<file path="src/rtl/gb_square_channel.sv">
// gb_square_channel
// Game Boy style square-wave voice: 11-bit frequency timer driving an
// 8-step duty sequencer, 6-bit length counter, 4-bit volume envelope and,
// when the macro SQ_SWEEP_EN is defined, a frequency-sweep unit (voice 1).
// Without SQ_SWEEP_EN the sweep inputs are ignored and the timer follows
// the live frequency input (voice 2).
//
// Ports
//   clk            system clock, all logic on the rising edge
//   rst_n          asynchronous active-low reset
//   i_clk256/128/64 frame-sequencer square waves (edge detected here)
//   i_swpPd        sweep period (0 means 8 for the timer, disables sweeping)
//   i_negate       sweep direction, 1 = subtract
//   i_shift        sweep shift amount
//   i_freq         11-bit frequency value f
//   i_lenLoad      length load, counter starts at 64 - i_lenLoad
//   i_duty         duty pattern select
//   i_startVol     envelope initial volume
//   i_period       envelope period, 0 freezes the envelope
//   i_lenEnable    length counter enable
//   i_trigger      level input, rising edge restarts the voice
//   i_envAdd       envelope direction, 1 = increase
//   o_out          registered 4-bit sample
module gb_square_channel (
  input  logic        clk,
  input  logic        rst_n,
  input  logic        i_clk256,
  input  logic        i_clk128,
  input  logic        i_clk64,
  input  logic [2:0]  i_swpPd,
  input  logic        i_negate,
  input  logic [2:0]  i_shift,
  input  logic [10:0] i_freq,
  input  logic [5:0]  i_lenLoad,
  input  logic [1:0]  i_duty,
  input  logic [3:0]  i_startVol,
  input  logic [2:0]  i_period,
  input  logic        i_lenEnable,
  input  logic        i_trigger,
  input  logic        i_envAdd,
  output logic [3:0]  o_out
);

  // Timer reload for one duty step: (2048 - f) * 4, range 4..8192.
  function automatic logic [13:0] periodOf(input logic [10:0] f);
    logic [11:0] d;
    d = 12'd2048 - {1'b0, f};
    return {d, 2'b00};
  endfunction

  logic        r_trigPrev, r_c256Prev, r_c64Prev;
  logic        r_enabled;
  logic [6:0]  r_length;
  logic [3:0]  r_volume;
  logic [2:0]  r_envTimer;
  logic [13:0] r_freqTimer;
  logic [2:0]  r_step;
  logic [3:0]  r_out;

  logic        w_trigEv, w_ev256, w_ev64, w_dacOn, w_patBit, w_trigOverflow;
  logic [10:0] w_freqSrc;
  logic [7:0]  w_pattern;
  logic [2:0]  w_stepIdx;

  assign w_trigEv = i_trigger & ~r_trigPrev;
  assign w_ev256  = i_clk256 & ~r_c256Prev;
  assign w_ev64   = i_clk64 & ~r_c64Prev;
  assign w_dacOn  = (i_startVol != 4'd0) | i_envAdd;

`ifdef SQ_SWEEP_EN
  // Sweep step: shadow +/- (shadow >> shift); bit 11 set means above 2047.
  function automatic logic [11:0] sweepCalc(input logic [10:0] s, input logic neg,
                                            input logic [2:0] sh);
    logic [11:0] base;
    logic [11:0] delta;
    base  = {1'b0, s};
    delta = base >> sh;
    return neg ? (base - delta) : (base + delta);
  endfunction

  logic        r_c128Prev;
  logic [10:0] r_shadow;
  logic [3:0]  r_sweepTimer;
  logic        r_sweepEn;
  logic        w_ev128;
  logic [3:0]  w_swpReload;
  logic [11:0] w_trigCalc, w_sweepNew, w_sweepCheck;

  assign w_ev128        = i_clk128 & ~r_c128Prev;
  assign w_swpReload    = (i_swpPd == 3'd0) ? 4'd8 : {1'b0, i_swpPd};
  assign w_trigCalc     = sweepCalc(i_freq, i_negate, i_shift);
  assign w_trigOverflow = (i_shift != 3'd0) && w_trigCalc[11];
  assign w_sweepNew     = sweepCalc(r_shadow, i_negate, i_shift);
  assign w_sweepCheck   = sweepCalc(w_sweepNew[10:0], i_negate, i_shift);
  assign w_freqSrc      = r_shadow;

  // Sweep state: trigger loads the shadow; clk128 events step the sweep timer.
  always_ff @(posedge clk or negedge rst_n) begin
    if (!rst_n) begin
      r_c128Prev   <= 1'b0;
      r_shadow     <= 11'd0;
      r_sweepTimer <= 4'd0;
      r_sweepEn    <= 1'b0;
    end else begin
      r_c128Prev <= i_clk128;
      if (w_trigEv) begin
        r_shadow     <= i_freq;
        r_sweepTimer <= w_swpReload;
        r_sweepEn    <= (i_swpPd != 3'd0) || (i_shift != 3'd0);
      end else if (w_ev128) begin
        if (r_sweepTimer <= 4'd1) begin
          r_sweepTimer <= w_swpReload;
          if (r_sweepEn && (i_swpPd != 3'd0) && !w_sweepNew[11] && (i_shift != 3'd0))
            r_shadow <= w_sweepNew[10:0];
        end else begin
          r_sweepTimer <= r_sweepTimer - 4'd1;
        end
      end
    end
  end

  // Sweep overflow (first result or the follow-up check) silences the voice.
  logic w_sweepKill;
  assign w_sweepKill = !w_trigEv && w_ev128 && (r_sweepTimer <= 4'd1) && r_sweepEn &&
                       (i_swpPd != 3'd0) &&
                       (w_sweepNew[11] || ((i_shift != 3'd0) && w_sweepCheck[11]));
`else
  logic w_unused;
  assign w_unused       = ^{i_clk128, i_swpPd, i_negate, i_shift};
  assign w_trigOverflow = 1'b0;
  assign w_freqSrc      = i_freq;
  logic w_sweepKill;
  assign w_sweepKill    = 1'b0;
`endif

  // Duty pattern lookup; step 0 is the leftmost bit of each pattern.
  always_comb begin
    w_pattern = 8'b00000001;
    case (i_duty)
      2'd0: w_pattern = 8'b00000001;
      2'd1: w_pattern = 8'b10000001;
      2'd2: w_pattern = 8'b10000111;
      2'd3: w_pattern = 8'b01111110;
      default: w_pattern = 8'b00000001;
    endcase
    w_stepIdx = 3'd7 - r_step;
    w_patBit  = w_pattern[w_stepIdx];
  end

  // Voice state. A trigger takes priority and drops any frame event in the
  // same cycle; later assignments to r_enabled override earlier ones.
  always_ff @(posedge clk or negedge rst_n) begin
    if (!rst_n) begin
      r_trigPrev  <= 1'b0;
      r_c256Prev  <= 1'b0;
      r_c64Prev   <= 1'b0;
      r_enabled   <= 1'b0;
      r_length    <= 7'd0;
      r_volume    <= 4'd0;
      r_envTimer  <= 3'd0;
      r_freqTimer <= 14'd0;
      r_step      <= 3'd0;
    end else begin
      r_trigPrev <= i_trigger;
      r_c256Prev <= i_clk256;
      r_c64Prev  <= i_clk64;
      if (w_trigEv) begin
        r_enabled   <= w_dacOn && !w_trigOverflow;
        r_length    <= 7'd64 - {1'b0, i_lenLoad};
        r_volume    <= i_startVol;
        r_envTimer  <= i_period;
        r_freqTimer <= periodOf(i_freq);
        r_step      <= 3'd0;
      end else begin
        // A timer of 0 only occurs before the first trigger and stays idle.
        if (r_freqTimer == 14'd1) begin
          r_freqTimer <= periodOf(w_freqSrc);
          r_step      <= r_step + 3'd1;
        end else if (r_freqTimer != 14'd0) begin
          r_freqTimer <= r_freqTimer - 14'd1;
        end
        if (w_ev256 && i_lenEnable && (r_length != 7'd0)) begin
          r_length <= r_length - 7'd1;
          if (r_length == 7'd1)
            r_enabled <= 1'b0;
        end
        if (w_ev64 && (i_period != 3'd0)) begin
          if (r_envTimer <= 3'd1) begin
            r_envTimer <= i_period;
            if (i_envAdd && (r_volume != 4'd15))
              r_volume <= r_volume + 4'd1;
            else if (!i_envAdd && (r_volume != 4'd0))
              r_volume <= r_volume - 4'd1;
          end else begin
            r_envTimer <= r_envTimer - 3'd1;
          end
        end
        if (w_sweepKill)
          r_enabled <= 1'b0;
        if (!w_dacOn)
          r_enabled <= 1'b0;
      end
    end
  end

  // Output register: one cycle behind the state it reflects.
  always_ff @(posedge clk or negedge rst_n) begin
    if (!rst_n)
      r_out <= 4'd0;
    else
      r_out <= (r_enabled && w_patBit) ? r_volume : 4'd0;
  end

  assign o_out = r_out;

endmodule

</file>
<file path="config.mk">
export PLATFORM = ihp-sg13g2
export DESIGN_NAME = gb_square_channel
export DESIGN_NICKNAME = d
export VERILOG_FILES = /design/src/rtl/gb_square_channel.sv
export SDC_FILE = /design/constraint.sdc
export NUM_CORES = 1
export LEC_CHECK = 0
export ABC_AREA = 1
export BUFFER_PORTS_ARGS = -buffer_cell sg13g2_buf_1
export CAP_MARGIN = 20
export CORE_MARGIN = 20
export CORE_UTILIZATION = 61
export DETAILED_ROUTE_END_ITERATION = 8
export GPL_TIMING_DRIVEN = 1
export PLACE_DENSITY_LB_ADDON = 0.25
export REMOVE_ABC_BUFFERS = 1
export SYNTH_ARGS = -nofsm -noshare
export SYNTH_HDL_FRONTEND = slang
export SYNTH_SLANG_ARGS = --single-unit
</file>
<file path="constraint.sdc">
create_clock -name clk -period 2.7 [get_ports clk]
set_input_delay 0.27 -clock clk [delete_from_list [all_inputs] [get_ports clk]]
set_output_delay 0.27 -clock clk [all_outputs]
set_load 0.01 [all_outputs]
</file>
==> results.toml, run 1 <==
[run_status]
outcome = "finished clean"

[critical_path]
cp_data_required_time_ns = 2.79
path_class = "flop to flop"
critical_path_arrival_ns = 1.55
critPathMaxFanout = 8
startpoint_type = "flop"
cp-end-kind = "flop"

[cts]
clk_latency_worst_skew_pair_ns = 0.22
path_clk_slew_ns = 0.04
tritoncts = "done"
cts.repair.resized = 0
cts_bufs_inserted = 9
cts_sinks = 39
cts_root_buffer = "buf_4"
post-cts-setup-buffer-count = 0
cts_hold_repair.buffers = 0
htree_levels = 3
clockBufferDepth = 2

[sta]
rsz0062_at_grt = "false"
timing.final.ws_setup_ns = 1.24
slew_violations = 0
worst_slew_pin_slew_ns = 0.397
finalWorstPathRequiredPeriod_ns = 1.46
finalHoldViolCount = 0
setup_tns_ns = 0
fin_crit_sh_pct = 54.1
maxClockFrequency_mhz = 685
number_of_max_fanout_violations_in_the_final_report = 0
setup_viol_count_final = 0
max_slew_margin_pct = 84.2
clk_skew_ns = 0.00742

[grt]
first_global_vias = 2171
gr-total-overflow = 0
grt_max_degree = 9
total_track_usage_pct = 6.76
grt_antenna_before_repair = 0
wire_length_of_the_first_global_routing_pass_mm = 12.1

[logic_synthesis]
synth.yosys.seq_area_share_pct = 45.2
synthesis.instances = 311
synth_warnings = 1
synth_top_area_cell = "dfrbpq_1"
mappedNetlistArea_sq_mm = 0.00423
synth_top_flop_cell = "dfrbpq_1"
netlist_top_cells_area = "dfrbpq_1 (45%), nand2_1 (8.2%), o21ai_1 (6.9%), nor2_1 (6.5%), a21oi_1 (6.2%)"
synth_largest_type_area_fraction_pct = 45.2
avgSynthCellArea_sq_um = 13.6
ys_ff_latch = 39
synth_cell_types = 26

[drt]
top_signal_layer_used = "Metal4"
routed-wl-metal3_mm = 3.12
post_drt_via_cell_ratio = 5.93
routed_wire_length_per_instance_um = 19.8
wl_metal2_mm = 3.88
finalWirelength_mm = 7.22
drc_marker_count_from_the_first_detailed_route_iteration = 86
drc = 0
metal4_routed_length_um = 219
num_vias = 2158
remaining_antenna_violation_count_after_routing = 0
initial_drt_pass_iterations = 4

[final_layout]
layout_net_count = 406
fillers = 344
most_frequent_cells_in_the_layout = "buf_1 (49), nand2_1 (48), dfrbpq_1 (39), nor2_1 (38), inv_1 (35)"
area_growth_syn_to_layout_pct = 10.2
final_common_cell = "buf_1"
layout-drive-gt1-share_pct = 7.14
antenna_cells_inserted = 0
layout.cells.non_filler = 364

[die]
core_area_sq_mm = 0.00659
die_w_um = 123
well_tap_count = 0
starting_density_pct = 64.2
placementRows = 21
dieArea_sq_mm = 0.0152
boundaryPins = 45
die_height_um = 123

[flow_run]
timing.max_cap.violations = 0

[hold_path]
tightest_hold_check_type = "input port to flop"

[placement]
routabilityCongestion = 0.547
placedCellCount = 354
detailedPlace.worstSlack_ns = 1.24
total_of_buffers_placed_on_input_and_output_ports = 36
dp_hpwl_mm = 5.82

[pwr]
ir_worst_vdd_mv = 3.39
power.static_leakage_nw = 137
power_per_cell_area_mw_per_mm2 = 356
-- kinds of logic (layout without fill, tap and decap cells) --
family | after synthesis | in the layout | synth area share (%)
compound gates | 70 | 70 | 15.6
flops | 39 | 39 | 45.2
simple gates | 155 | 155 | 31.1
mux | 1 | 1 | 0.472
buf+inv | 41 | 94 | 5.96
xor+xnor | 5 | 5 | 1.72
-- final timing paths --
kind	start	to	slack, ns	cells after the start
worst max-delay path	r_freqTimer[10]	r_freqTimer[11]	1.24	8
worst min-delay path	i_clk64	r_c64Prev	0.14	1
worst max register to register	r_freqTimer[10]	r_freqTimer[11]	1.24	8
worst min register to register	r_step[2]	r_step[2]	0.31	1
max in group asynchronous	rst_n	r_freqTimer[2]	1.88	3
min in group asynchronous	rst_n	r_envTimer[0]	0.29	1
-- cells in the mapped netlist (2+ instances only) --
| library cell | n |
|---|---|
| nand2_1 | 48 |
| inv_1 | 34 |
| and2_1 | 3 |
| nand3_1 | 17 |
| buf_1 | 5 |
| nand3b_1 | 2 |
| nor3_2 | 4 |
| xnor2_1 | 4 |
| nand2_2 | 8 |
| a21o_1 | 4 |
| dfrbpq_1 | 39 |
| nor2b_1 | 7 |
| nor4_1 | 3 |
| o21ai_1 | 32 |
| nand2b_1 | 9 |
| nor3_1 | 11 |
| nand4_1 | 2 |
| a22oi_1 | 5 |
| nor2_1 | 38 |
| a21oi_1 | 29 |
| nor2_2 | 2 |
-- worst max-delay path, cell delays in order, from the launching register on --
cell	delay (ns)
dfrbpq_1	0.20
nor2_2	0.08
nand2_2	0.05
nor3_2	0.11
nand2_2	0.09
o21ai_1	0.34
buf_1	0.25
nand3_1	0.12
a21oi_1	0.09
-- cell type report --
type	instances	area, sq um	area share (%)
multi-input cells	231	2070	44.4
clock inverters	1	5.44	0.117
flip-flops and latches	39	1910	41.0
clock buffers	9	131	2.80
repair buffers	49	356	7.63
inverters	35	192	4.12
-- where the power goes --
| part | internal [mW] | switching, mW |
|---|---|---|
| registers | 0.973 | 0.0682 |
| clock network | 0.123 | 0.125 |
| logic | 0.155 | 0.213 |
-- layer usage --
metal	up-vias	track usage [%]
Metal1	1171	-
Metal3	40	10.1
Metal5	-	0
Metal2	947	17.9
Metal4	0	0
-- per-stage QoR --
step	hold slack (ns)	power (mW)	util, %	cell area [sq um]
floorplan	0.275	1.31	-	4170
global placement	0.295	1.39	68.7	4530
detailed placement	0.301	1.41	68.7	4530
CTS	0.131	1.66	70.7	4660
global route	0.118	1.74	70.7	4660
finish	0.137	1.66	70.7	4660
-- registers in the layout, indices dropped and copies added (netlist names) --
| register | flops |
|---|---|
| r_volume | 4 |
| r_enabled | 1 |
| r_c256Prev | 1 |
| r_c64Prev | 1 |
| o_out | 4 |
| r_length | 7 |
| r_freqTimer | 14 |
| r_trigPrev | 1 |
| r_step | 3 |
| r_envTimer | 3 |
(Power assumes the default switching activity.)
==> run 2: changes to the inputs <==
--- a/config.mk
+++ b/config.mk
@@ -5,11 +5,11 @@
 export SDC_FILE = /design/constraint.sdc
 export NUM_CORES = 1
 export LEC_CHECK = 0
-export ABC_AREA = 1
+export ABC_AREA = 0
 export BUFFER_PORTS_ARGS = -buffer_cell sg13g2_buf_1
 export CAP_MARGIN = 20
 export CORE_MARGIN = 20
-export CORE_UTILIZATION = 61
+export CORE_UTILIZATION = 57
 export DETAILED_ROUTE_END_ITERATION = 8
 export GPL_TIMING_DRIVEN = 1
 export PLACE_DENSITY_LB_ADDON = 0.25
==> constraint.sdc (replaced) <==
create_clock -name clk -period 1.4 [get_ports clk]
set_input_delay 0.14 -clock clk [delete_from_list [all_inputs] [get_ports clk]]
set_output_delay 0.14 -clock clk [all_outputs]
set_load 0.01 [all_outputs]
==> run 2 against run 1 <==
Against the previous run: wire length fell by 5.3%; cell area is 2.3% higher; maximum frequency up 16%; global-route usage is 0.68 points lower; power up 72%; flip-flop and latch count unchanged; largest cell class unchanged; highest routed layer is now Metal5.
==> results.toml, run 2 <==
[critical_path]
cp_data_required_time_ns = 1.51
critPathMaxFanout = 6
cp-end-kind = "flop"
critical_path_arrival_ns = 1.37
startpoint_type = "flop"
path_class = "flop to flop"

[logic_synthesis]
netlist_top_cells_area = "dfrbpq_1 (45%), o21ai_1 (7.2%), xnor2_1 (4.4%), nand2_1 (3.8%), nor3_1 (3.0%)"
mappedNetlistArea_sq_mm = 0.00426
synth_largest_type_area_fraction_pct = 44.9
yosys-top-cells-count = "dfrbpq_1 (39), o21ai_1 (34), nand2_1 (22)"
avgSynthCellArea_sq_um = 15.8
synth_top_area_cell = "dfrbpq_1"
synth_warnings = 1
ys_ff_latch = 39
synth_cell_types = 32
yosysMostFrequentCell = "dfrbpq_1"
synth_top_flop_cell = "dfrbpq_1"
synthesis.instances = 270
synth.yosys.seq_area_share_pct = 44.9

[die]
die_height_um = 126
core_area_sq_mm = 0.00715
starting_density_pct = 59.6
die_w_um = 126
dieArea_sq_mm = 0.0160
boundaryPins = 45
placementRows = 22
well_tap_count = 0

[sta]
setup_viol_count_final = 0
slew_violations = 0
finalWorstPathRequiredPeriod_ns = 1.26
maxClockFrequency_mhz = 795
fin_crit_sh_pct = 89.8
clk_skew_ns = 0.00551
setup_tns_ns = 0
rsz0062_at_grt = "false"
post_route_worst_hold_slack_ns = 0.0924
finalHoldViolCount = 0
number_of_max_fanout_violations_in_the_final_report = 0
worst_slew_pin_slew_ns = 0.272
max_slew_margin_pct = 89.1

[placement]
dp_hpwl_mm = 5.37
total_of_buffers_placed_on_input_and_output_ports = 36
routabilityCongestion = 0.503

[drt]
drc_marker_count_from_the_first_detailed_route_iteration = 108
num_vias = 1948
routed_wire_length_per_instance_um = 20.7
initial_drt_pass_iterations = 4
remaining_antenna_violation_count_after_routing = 0
finalWirelength_mm = 6.84
drc = 0
post_drt_via_cell_ratio = 5.90

[final_layout]
antenna_cells_inserted = 0
area_growth_syn_to_layout_pct = 12.0
layout-drive-gt1-share_pct = 6.67
layout_net_count = 372
most_frequent_cells_in_the_layout = "buf_1 (54), dfrbpq_1 (39), o21ai_1 (34), nand2_1 (22), nor2_1 (15)"
biggestRegsByFlops = "r_freqTimer (14), r_length (7)"
largest-register = "r_freqTimer"
largest_register_ff_count = 14
final_common_cell = "buf_1"
fillers = 367

[flow_run]
timing.max_cap.violations = 0

[cts]
clockBufferDepth = 2
path_clk_slew_ns = 0.04
tritoncts = "done"
clk_latency_worst_skew_pair_ns = 0.22
cts_sinks = 39
post-cts-setup-buffer-count = 0
cts_root_buffer = "buf_4"
cts_bufs_inserted = 9
htree_levels = 3
cts.repair.resized = 0

[grt]
first_global_vias = 1943
gr-usage-metal3_pct = 8.11
groute.layer.metal4.usage_pct = 0
total_track_usage_pct = 6.09
grt_busiest_layer = "Metal2"
grt_antenna_before_repair = 0
gr-total-overflow = 0
grt_max_degree = 9
grt.metal2_usage_pct = 17.5
wire_length_of_the_first_global_routing_pass_mm = 11.0

[hold_path]
tightest_hold_check_type = "input port to flop"

[pwr]
ir_worst_vdd_mv = 5.58
power_per_cell_area_mw_per_mm2 = 597
power.static_leakage_nw = 172

[run_status]
outcome = "finished clean"
[run 2: changes by cell type in the layout (fill, tap and decap cells not counted), sizes merged, moves of 5 or more]
cell	before	now
a21oi	29	10
buf	58	65
inv	36	14
nand2	56	22
nand3b	2	9
nor2	40	15
nor3	15	20
nor4	3	12
or2	0	5
or4	0	7
xnor2	4	13
xor2	1	8
[run 2: worst paths after layout]
check                                     start             to  cells after the start  slack [ns]
worst max-delay path            r_freqTimer[10]      r_step[2]                      6        0.14
worst min-delay path              i_startVol[0]    r_volume[0]                      3        0.09
worst max register to register  r_freqTimer[10]      r_step[2]                      6        0.14
worst min register to register      r_length[6]    r_length[6]                      2        0.32
max in group asynchronous                 rst_n    r_length[2]                      3        0.78
min in group asynchronous                 rst_n  r_envTimer[0]                      1        0.26
[run 2: metal layers]
layer	wire length (um)	vias up
Metal4	91	2
Metal2	4110	802
Metal5	6	-
Metal3	2630	34
Metal1	-	1110
[run 2: through the flow]
stage                     area (sq um)  worst slack (ns)  util, %  power [mW]  instances
final                             4770             0.143     66.7        2.85        330
after global routing              4770            0.0418     66.7        2.97        330
after CTS                         4720             0.138     66.0        2.85        327
after detailed placement          4580             0.180     64.1        2.38        317
after global placement            4580             0.195     64.1        2.36        317
after floorplan                   4170            0.0588        -        2.22        261
[run 2: worst max-delay path: stages (launching register included)]
cell and delay, ns:
dfrbpq_1 0.23, nor4_2 0.20, nand4_1 0.17, buf_1 0.15, nor4_1 0.19, xnor2_1 0.15
nor2_1 0.05
[run 2: area by class of cell]
type,instances,area [sq um],share of cell area [%]
Inverter,13,72.6,1.52
Multi-Input combinational cell,209,2190,45.9
Timing Repair Buffer,59,459,9.63
Clock buffer,9,131,2.74
Sequential cell,39,1910,40.1
Clock inverter,1,5.44,0.114
[run 2: repair_timing]
item / in CTS / in global routing
endpoints found under the setup margin: 0 / 0
hold buffers: 0 / 3
hold endpoints to repair: 0 / 3
[run 2: kinds of logic after synthesis]
group | after synthesis | share of synthesized area [%]
xor+xnor | 21 | 7.16
flops | 39 | 44.9
compound gates | 50 | 11.2
simple gates | 134 | 31.4
buf+inv | 22 | 3.67
mux | 4 | 1.71
[run 2: where the power goes]
part	switching, mW	internal (mW)
logic	0.227	0.238
registers	0.141	1.76
clock network	0.238	0.237
==> run 3: changes to the inputs <==
--- a/config.mk
+++ b/config.mk
@@ -9,7 +9,7 @@
 export BUFFER_PORTS_ARGS = -buffer_cell sg13g2_buf_1
 export CAP_MARGIN = 20
 export CORE_MARGIN = 20
-export CORE_UTILIZATION = 57
+export CORE_UTILIZATION = 61
 export DETAILED_ROUTE_END_ITERATION = 8
 export GPL_TIMING_DRIVEN = 1
 export PLACE_DENSITY_LB_ADDON = 0.25
==> constraint.sdc (replaced) <==
create_clock -name clk -period 1.5 [get_ports clk]
set_input_delay 0 -clock clk [delete_from_list [all_inputs] [get_ports clk]]
set_output_delay 0 -clock clk [all_outputs]
set_load 0.01 [all_outputs]
==> run 3 against run 2 <==
Against the previous run: utilization grew 7.5 points; cell area grew 2.6%; largest cell class unchanged; worst hold slack got worse by 0.076 ns; largest power group unchanged; critical path depth unchanged.
==> results.toml, run 3 (same netlist as run 2, synthesis figures left out) <==
[critical_path]
worst_stage_delay_on_the_critical_path_ns = 0.24
path_class = "flop to flop"
startpoint_type = "flop"
critical_path_arrival_ns = 1.38
cp_data_required_time_ns = 1.59
cpMostUsedCell = "o21ai_1"
cp-end-kind = "flop"
cp_cell_instances = "nor4_2, nand4_1, o21ai_1, buf_2, nand3b_1, o21ai_1"
cpMaxStageDelayCell = "dfrbpq_1"
cpLargestDelayFamily = "simple AND/OR/NAND/NOR gates"
critPathMaxFanout = 7
critPathBufInv = 1

[sta]
rsz0062_at_grt = "false"
number_of_max_fanout_violations_in_the_final_report = 0
finalHoldViolCount = 0
slew_violations = 0
post_route_worst_hold_slack_ns = 0.0162
finalWorstPathRequiredPeriod_ns = 1.29
max_slew_margin_pct = 86.7
setup_viol_count_final = 0
maxClockFrequency_mhz = 778
setup_tns_ns = 0
timing.final.ws_setup_ns = 0.214
worst_slew_pin_slew_ns = 0.334
fin_crit_sh_pct = 85.7
clk_skew_ns = 0.00499

[die]
boundaryPins = 45
dieArea_sq_mm = 0.0153
die_w_um = 124
placementRows = 21
die_height_um = 124
starting_density_pct = 64.6
core_area_sq_mm = 0.00659
well_tap_count = 0

[grt]
first_global_vias = 2018
grt_antenna_before_repair = 0
wire_length_of_the_first_global_routing_pass_mm = 11.8
gr-total-overflow = 0
grt_max_degree = 9
total_track_usage_pct = 6.70

[placement]
total_of_buffers_placed_on_input_and_output_ports = 36
detailedPlace.worstSlack_ns = 0.238
routabilityCongestion = 0.494
dp_hpwl_mm = 5.60

[cts]
cts_bufs_inserted = 9
clk_latency_worst_skew_pair_ns = 0.22
clockBufferDepth = 2
cts_sinks = 39
cts_root_buffer = "buf_4"
tritoncts = "done"
post-cts-setup-buffer-count = 0
path_clk_slew_ns = 0.04
htree_levels = 3

[run_status]
outcome = "finished clean"

[pwr]
fin_total_pwr_mw = 2.68
power.static_leakage_nw = 132
ir_worst_vdd_mv = 4.29
power_per_cell_area_mw_per_mm2 = 548

[final_layout]
area_growth_syn_to_layout_pct = 14.9
layout-drive-gt1-share_pct = 6.25
antenna_cells_inserted = 0
layout_net_count = 378
largest_register_ff_count = 14
final_common_cell = "buf_1"
most_frequent_cells_in_the_layout = "buf_1 (52), dfrbpq_1 (39), o21ai_1 (34), nand2_1 (22), nor2_1 (15)"
largest-register = "r_freqTimer"
biggestRegsByFlops = "r_freqTimer (14), r_length (7)"

[drt]
routed_wire_length_per_instance_um = 21.7
drc_marker_count_from_the_first_detailed_route_iteration = 103
drc = 0
remaining_antenna_violation_count_after_routing = 0
num_vias = 2072
initial_drt_pass_iterations = 4
finalWirelength_mm = 7.28
post_drt_via_cell_ratio = 6.17

[hold_path]
tightest_hold_check_type = "input port to flop"

[flow_run]
timing.max_cap.violations = 0
-- run 3: cell types whose count changed in the layout (fill, tap and decap cells not counted), sizes merged --
cell         delta
dlygate4sd3     +9
buf             -3
-- run 3: where the power goes --
| part | switching [mW] | internal (mW) |
|---|---|---|
| sequential | 0.138 | 1.65 |
| clock | 0.222 | 0.222 |
| combinational | 0.221 | 0.233 |
-- run 3: final cells by class --
| cell class | instances | area [sq um] |
|---|---|---|
| fillers | 317 | 1700 |
| clock buffers | 9 | 131 |
| inverters | 13 | 72.6 |
| repair buffers | 65 | 582 |
| flip-flops and latches | 39 | 1910 |
| multi-input cells | 209 | 2190 |
| clock inverters | 1 | 5.44 |
-- run 3: repair_timing --
item | CTS | global route
hold endpoints to repair | 12 | 0
resized for setup | 0 | 0
hold buffers | 12 | 0
endpoints found under the setup margin | 0 | 0
-- run 3: through the flow --
step / cell area (sq um) / utilization, % / std cells
final: 4890 / 74.2 / 336
after global routing: 4890 / 74.2 / 336
after CTS: 4890 / 74.2 / 336
after detailed placement: 4560 / 69.2 / 314
after global placement: 4560 / 69.2 / 314
after floorplan: 4170 / - / 261
-- run 3: worst paths after layout --
| kind | cells past startpoint | start | slack, ns | end |
|---|---|---|---|---|
| setup reg to reg | 6 | r_freqTimer[10] | 0.21 | r_freqTimer[13] |
| min in group asynchronous | 1 | rst_n | 0.09 | r_volume[0] |
| hold reg to reg | 2 | r_enabled | 0.31 | r_enabled |
| max in group asynchronous | 2 | rst_n | 1.12 | r_length[3] |
| setup / recovery | 6 | r_freqTimer[10] | 0.21 | r_freqTimer[13] |
| hold / removal | 3 | i_lenLoad[0] | 0.02 | r_length[0] |
-- run 3: layer usage --
layer | track usage (%) | up-vias | routed length (um)
Metal1 | - | 1119 | -
Metal2 | 18.9 | 901 | 4280
Metal3 | 9.03 | 50 | 2810
Metal4 | 0.0918 | 2 | 179
Metal5 | 0 | - | 8
-- run 3: worst reg2reg max path, delay by kind of cell, from the launching register on --
| kind | cells | stage delay [ns] |
|---|---|---|
| AO/OA/AOI/OAI | 2 | 0.29 |
| buffers and inverters | 1 | 0.18 |
| flip-flops | 1 | 0.24 |
| AND/OR/NAND/NOR | 3 | 0.45 |
